[src/rtl/gbm_path_scheduler.sv]
// gbm_path_scheduler: shares one GBM step unit across N_PATHS paths x N_STEPS steps under an in-flight credit limit.
// Optional macro GBM_SCHED_ANTITHETIC_EN: odd paths reuse the preceding even path's variate, saturating-negated.
module gbm_path_scheduler #(
    parameter int WIDTH        = 32,
    parameter int N_PATHS      = 64,
    parameter int N_STEPS      = 16,
    parameter int MAX_INFLIGHT = 8,
    localparam int PW = $clog2(N_PATHS),
    localparam int SW = (N_STEPS > 1) ? $clog2(N_STEPS) : 1
) (
    input  logic             clk,
    input  logic             rst_n,
    input  logic             start,
    input  logic [WIDTH-1:0] cfg_s0,
    input  logic [WIDTH-1:0] cfg_r,
    input  logic [WIDTH-1:0] cfg_sigma,
    input  logic [WIDTH-1:0] cfg_dt,
    input  logic             z_valid,
    input  logic [WIDTH-1:0] z_data,
    output logic             z_ready,
    output logic             gbm_valid_in,
    output logic [WIDTH-1:0] gbm_z,
    output logic [WIDTH-1:0] gbm_s0,
    output logic [WIDTH-1:0] gbm_r,
    output logic [WIDTH-1:0] gbm_sigma,
    output logic [WIDTH-1:0] gbm_t,
    input  logic             gbm_valid_out,
    input  logic [WIDTH-1:0] gbm_s1,
    output logic             res_valid,
    output logic [PW-1:0]    res_path,
    output logic [SW-1:0]    res_step,
    output logic [WIDTH-1:0] res_price,
    output logic             busy,
    output logic             done,
    output logic             err
);
    localparam int IW = $clog2(MAX_INFLIGHT + 1);
    localparam int FW = (MAX_INFLIGHT > 1) ? $clog2(MAX_INFLIGHT) : 1;
    localparam logic [PW-1:0] LAST_PATH = PW'(N_PATHS - 1);
    localparam logic [SW-1:0] LAST_STEP = SW'(N_STEPS - 1);
    localparam logic [FW-1:0] LAST_SLOT = FW'(MAX_INFLIGHT - 1);
    localparam logic [IW-1:0] CREDITS   = IW'(MAX_INFLIGHT);

    typedef enum logic [1:0] {S_IDLE, S_ISSUE, S_DRAIN, S_DONE} state_t;

    state_t           state, state_nxt;
    logic [PW-1:0]    path;
    logic [SW-1:0]    step;
    logic [IW-1:0]    inflight;
    logic [FW-1:0]    wptr, rptr;
    logic [WIDTH-1:0] s0_q, z_issue;
    logic [WIDTH-1:0] price [N_PATHS];
    logic [PW-1:0]    tag_mem [MAX_INFLIGHT];
    logic             slot_open, need_z, fire, pop;

    assign slot_open = (state == S_ISSUE) && (inflight < CREDITS);
    assign fire      = slot_open && (z_valid || !need_z);
    // inflight doubles as the tag FIFO occupancy, so a return with it at zero is spurious
    assign pop       = gbm_valid_out && (inflight != '0);

`ifdef GBM_SCHED_ANTITHETIC_EN
    localparam logic [WIDTH-1:0] MOST_NEG = {1'b1, {(WIDTH-1){1'b0}}};
    logic [WIDTH-1:0] z_hold;
    assign need_z  = ~path[0];
    assign z_issue = need_z ? z_data : (z_hold == MOST_NEG) ? ~MOST_NEG : -z_hold;
    always_ff @(posedge clk or negedge rst_n)
        if (!rst_n) z_hold <= '0;
        else if (fire && need_z) z_hold <= z_data;
`else
    assign need_z  = 1'b1;
    assign z_issue = z_data;
`endif

    always_ff @(posedge clk or negedge rst_n)
        if (!rst_n) state <= S_IDLE;
        else state <= state_nxt;

    always_comb begin
        state_nxt = state;
        z_ready   = slot_open && need_z;
        busy      = (state != S_IDLE);
        done      = (state == S_DONE);
        case (state)
            S_IDLE:  state_nxt = start ? S_ISSUE : S_IDLE;
            S_ISSUE: state_nxt = (fire && path == LAST_PATH) ? S_DRAIN : S_ISSUE;
            S_DRAIN: state_nxt = (inflight != '0) ? S_DRAIN : (step == LAST_STEP) ? S_DONE : S_ISSUE;
            default: state_nxt = S_IDLE;
        endcase
    end

    always_ff @(posedge clk or negedge rst_n)
        if (!rst_n) begin
            path         <= '0;
            step         <= '0;
            inflight     <= '0;
            wptr         <= '0;
            rptr         <= '0;
            s0_q         <= '0;
            gbm_valid_in <= 1'b0;
            gbm_z        <= '0;
            gbm_s0       <= '0;
            gbm_r        <= '0;
            gbm_sigma    <= '0;
            gbm_t        <= '0;
            res_valid    <= 1'b0;
            res_path     <= '0;
            res_step     <= '0;
            res_price    <= '0;
            err          <= 1'b0;
        end else begin
            gbm_valid_in <= fire;
            res_valid    <= pop;
            inflight     <= inflight + IW'(fire) - IW'(pop);
            if (fire) begin
                gbm_z  <= z_issue;
                gbm_s0 <= (step == '0) ? s0_q : price[path];
                path   <= (path == LAST_PATH) ? '0 : path + 1'b1;
                wptr   <= (wptr == LAST_SLOT) ? '0 : wptr + 1'b1;
            end
            if (pop) begin
                rptr      <= (rptr == LAST_SLOT) ? '0 : rptr + 1'b1;
                res_path  <= tag_mem[rptr];
                res_step  <= step;
                res_price <= gbm_s1;
            end
            if (gbm_valid_out && inflight == '0) err <= 1'b1;
            if (state == S_DRAIN && inflight == '0 && step != LAST_STEP) step <= step + 1'b1;
            if (state == S_IDLE && start) begin
                s0_q      <= cfg_s0;
                gbm_r     <= cfg_r;
                gbm_sigma <= cfg_sigma;
                gbm_t     <= cfg_dt;
                step      <= '0;
                path      <= '0;
                err       <= 1'b0;
            end
        end

    always_ff @(posedge clk) begin
        if (fire) tag_mem[wptr] <= path;
        if (pop) price[tag_mem[rptr]] <= gbm_s1;
    end
endmodule

[config.mk]
export PLATFORM = ihp-sg13g2
export DESIGN_NAME = gbm_path_scheduler
export DESIGN_NICKNAME = d
export VERILOG_FILES = /design/src/rtl/gbm_path_scheduler.sv
export SDC_FILE = /design/constraint.sdc
export NUM_CORES = 2
export LEC_CHECK = 0
export ABC_CLOCK_PERIOD_IN_PS = 2800
export BUFFER_PORTS_ARGS = -buffer_cell sg13g2_buf_2
export CAP_MARGIN = 20
export CORE_MARGIN = 18
export CORE_UTILIZATION = 59
export CTS_CLUSTER_DIAMETER = 60
export DETAILED_ROUTE_END_ITERATION = 8
export PLACE_DENSITY = 0.8
export SLEW_MARGIN = 20
export SYNTH_ARGS = -nofsm -noshare
export SYNTH_HDL_FRONTEND = slang
export SYNTH_SLANG_ARGS = --single-unit
export TNS_END_PERCENT = 1
[constraint.sdc]
create_clock -name clk -period 2.8 [get_ports clk]
set_input_delay 0.56 -clock clk [delete_from_list [all_inputs] [get_ports clk]]
set_output_delay 0.56 -clock clk [all_outputs]
set_load 0.005 [all_outputs]
Yosys cells after proc, flatten, opt, wreduce, memory -nomap -nowiden
Memories as Yosys holds them, arrays and structs flattened. Index checks and enable logic that the tools add are counted.

Output and inout port bits: 208. Logic and storage cells: 70. Input bits: 197. Bits in registers: 259. Memory bits (writable): 2096. Memories kept: 2.

Reduce and logical (&&, ||, !) cells: 16. Equality and inequality tests: 8. Muxes and demuxes: 19. Order comparisons: 1. Add/subtract/negate cells: 6.

Memory list: price (words 64, width 32, read ports 1, clocked after memory_dff 0, write ports 1, line 52) `logic [WIDTH-1:0] price [N_PATHS];`; tag_mem (words 8, width 6, read ports 1, clocked after memory_dff 0, write ports 1, line 53) `logic [PW-1:0] tag_mem [MAX_INFLIGHT];`.

Operator list (number): $mux 32 (1); $mux 6 (3); $logic_and 1x1->1 (8); $logic_not 4->1 (2); $mux 4 (2); $reduce_bool 2->1 (4); $mux 1 (7); $add 3x1->3 const B (2); $add 6x1->6 const B (1); $eq 3x3->1 const B (2); $eq 6x6->1 const B (1); $mux 2 (3); $mux 3 (2); $pmux 2 s3 (1); $add 4x1->4 (1); $add 4x1->4 const B (1); $eq 2x2->1 const B (2); $eq 4x4->1 const B (1); $lt 4x4->1 const B (1); $ne 4x4->1 const B (1); $reduce_bool 4->1 (1); $sub 4x1->4 (1); $eq 2x1->1 const B (1); $logic_not 2->1 (1).

Logic depth before layout (Yosys ltp)
Word-level depth: 6. Depth in mapped cells: 14. Gate-level depth less buffers: 9.

Least setup slack after synthesis
No wires, ideal clock.

Kind: reg-to-reg. Start: register rptr[0]. End: memory price[30][10]. Clock period less this slack: 1.702 ns. Cell stages (with the launch flop): 14. Data arrival time: 1.579 ns. Library setup time: 0.122 ns. Buffers on the path: 7. Path slack: 1.098 ns. Cells stage by stage: dfrbpq_1 > buf_16 > buf_16 > mux4_1 > buf_8 > nand3b_1 > o21ai_1 > buf_8 > and2_1 > buf_8 > and3_1 > buf_8 > buf_8 > mux2_1.

Cells in the longest elaborated chain, start to end: 1.

Ends and longest elaborated chain: from (decl) (line 50) `logic [FW-1:0] wptr, rptr;`; from (signal assigned) (line 121) `rptr <= (rptr == LAST_SLOT) ? '0 : rptr + 1'b1;`; $mem_v2 8x6; to (decl) (line 52).

No other way between the ends.

Worst setup path in the final report
Start: register rptr[0]. End: memory price[52][10].

Same word-level chain as after synthesis.

==> reports/summary.txt <==
Initial DRT Pass Iterations: 5
Worst Max-Slew Pin Slew: 0.706 ns
I/O pins: 405
Worst slew margin: 0.719
Main synth FF type: dfrbpq_1
register bit count reported by yosys: 2355
CTS Buf Count: 392
clk root buf: buf_16
Core ar.: 336000 um2
WL Metal3: 202000 um
Metal2 Wirelength: 222000 um
final worst-path cycle share: 0.979
Setup TNS: 0 ns
simple-gate area share of the yosys netlist: 0.0245
largest family of logic cells by synthesized area: multiplexers
Post-CTS Setup Inserts: 0
most used cell, CP: buf_1
DRC: 0
commonest non-fill, non-tap cell in the layout: mux2_1
final wirelength: 446000 um
Post-Layout Cell Count: 10400
failing checks: fanout limit
LEAKAGE: 8170 nW
die boundary height: 618 um
Final ANT Viol Nets: 0
global router's overall resource usage: 0.145
Starting DRT DRC Count: 4268
Routed WL per cell: 42.8 um
Metal4 wire len: 20600 um
share of cells above drive strength 1: 0.118
Max Buffers Root-to-Sink: 4
Mapped Cells: 7075
routability cong.: 0.525
fraction of the mapped netlist area in compound gates: 0.0186
min setup slack post-route: 0.0580 ns
Area Overhead vs Synth: 18.2%
Die ar.: 382000 um2
GR Util Metal4: 0.0102
Die X: 618 um
GR Layer Usage Metal3: 0.239
max-fanout violation count: 1
Hold Slack: 0.281 ns
CP Max Fanout: 8
WS Path Type: reg -> reg
Seq/Total Area, Yosys: 0.577
Pwr Density: 496 nW/um2
Worst Clk Skew: 0.0217 ns
Worst Path Arrival: 3.08 ns
RSZ-0062 raised after global routing: no
Synth area leaders: dfrbpq_1 (58%), mux2_1 (22%), mux4_1 (9.9%)
# resized after CTS: 0
# fillers: 13100
max-slew violation count: 0
fin nets: 10500
post-synth top area share: 0.577
Post-Place Cells: 9956
Hold Crit Class: in -> reg
gr busiest metal: Metal2
xor/xnor cell area share of the yosys netlist: 0.00123
DP HPWL: 337000 um
CP cell instances: buf_1, mux4_1, nand2b_1, o21ai_1, and2_2, and2_1, buf_1, mux2_1
number of global-route vias before repair: 71100
CTS tree: built
most frequent cells in the layout: mux2_1 (2399), dfrbpq_1 (2355), tiehi (2096)
Avg Inst Size Synth: 28.3 um2
multiplexer share of the synthesized area: 0.317
DR vias: 68000
max cap viols: 0
CTS H-tree depth: 6
status: finished with violations
Hold Fails Final Rpt: 0
vias per cell: 6.53
Final setup viols: 0
dpl ws: 0.0907 ns
Peak VDD IR: 21.2 mV
Max Clock Freq: 0.365 GHz
grt ovf: 0
worst skew pair latency: 0.47 ns
Reg clk slew, reported paths: 0.02 ns
type of origin of the critical path: flip-flop
GRT Metal2 Usage: 0.341
final core utilization: 0.702
initial antenna violation count: 4
synth unique cells: 43
global-route wire length before repair: 628000 um
CTS sink count: 2355
CP endpoint kind: flip-flop
CP max stage delay: 0.57 ns
hold-fix buffers at CTS: 0
Starting Density: 0.594
n_taps: 0
Synth Cell Area: 200000 um2
slowest cell on the critical path: and2_1
port buffer count: 404
Synthesis Warnings: 1
Critical Path RT: 3.14 ns
post-layout min period: 2.74 ns
post-synth top area cell: dfrbpq_1
largest net degree at the start of global routing: 17
num rows: 153
==> report_power, final <==
group | internal, mW | switching (mW)
clock | 21.4 | 10.7
sequential | 54.8 | 2.62
combinational | 15.3 | 12.3
total | 91.5 | 25.6
==> synth_stat cells, drive strengths merged, types with 15 or more instances <==
master,count
and3,21
a22oi,87
dfrbpq,2355
a21oi,89
o21ai,148
nor3,32
mux2,2401
nand2,123
buf,846
mux4,519
nor4,15
nand3,63
and2,44
nand3b,17
nor2,81
nor2b,23
nand2b,83
a221oi,32
inv,27
==> kinds of logic after synthesis <==
logic type,Yosys count
buf+inv,873
flops,2355
compound gates,367
other cells,1
xor+xnor,17
mux,2920
simple gates,542
==> final timing paths <==
kind | start | end | slack [ns] | cells past startpoint
min reg2reg | err | err | 0.28 | 2
max reg2reg | rptr[0] | price[52][10] | 0.06 | 8
min | cfg_s0[10] | s0_q[10] | 0.28 | 2
min in group asynchronous | rst_n | gbm_t[7] | 0.33 | 1
max in group asynchronous | rst_n | gbm_s0[9] | 1.61 | 4
max | rptr[0] | price[52][10] | 0.06 | 8
==> critical path, delay by kind of cell (launching register included) <==
family,cells,cell delay (ns)
simple gates,3,0.89
buf+inv,2,0.55
mux,2,0.51
compound gates,1,0.35
flops,1,0.32
==> registers in the layout, indices dropped and copies added, names as in the netlist, 2 cells and up <==
| register | count |
|---|---|
| price | 2048 |
| tag_mem | 48 |
| gbm_r | 32 |
| gbm_s0 | 32 |
| gbm_sigma | 32 |
| gbm_t | 32 |
| gbm_z | 32 |
| res_price | 32 |
| s0_q | 32 |
| path | 6 |
| res_path | 6 |
| inflight | 4 |
| res_step | 4 |
| step | 4 |
| rptr | 3 |
| wptr | 3 |
| state | 2 |
==> per-stage QoR <==
step	power, mW	instance area [um2]
global route	120	236000
finish	117	236000
CTS	117	236000
global placement	84.2	217000
floorplan	76.7	215000
detailed placement	84.8	217000
==> final cells by class <==
cell class	count	area [um2]	area share
diodes	1	5.44	0.0000230
clock buffers	417	18700	0.0790
clock inverters	38	269	0.00114
inverters	27	156	0.000660
multi-input cells	3846	72200	0.306
flip-flops and latches	2355	115000	0.488
tie cells	2096	15200	0.0644
repair buffers	1633	14400	0.0608
==> per-layer routing <==
metal,vias up,part of all wire
Metal5,-,0.00045
Metal4,32,0.046
Metal3,1993,0.45
Metal2,33100,0.50
Metal1,32900,-
No activity file was read; power rests on OpenSTA's default activity.
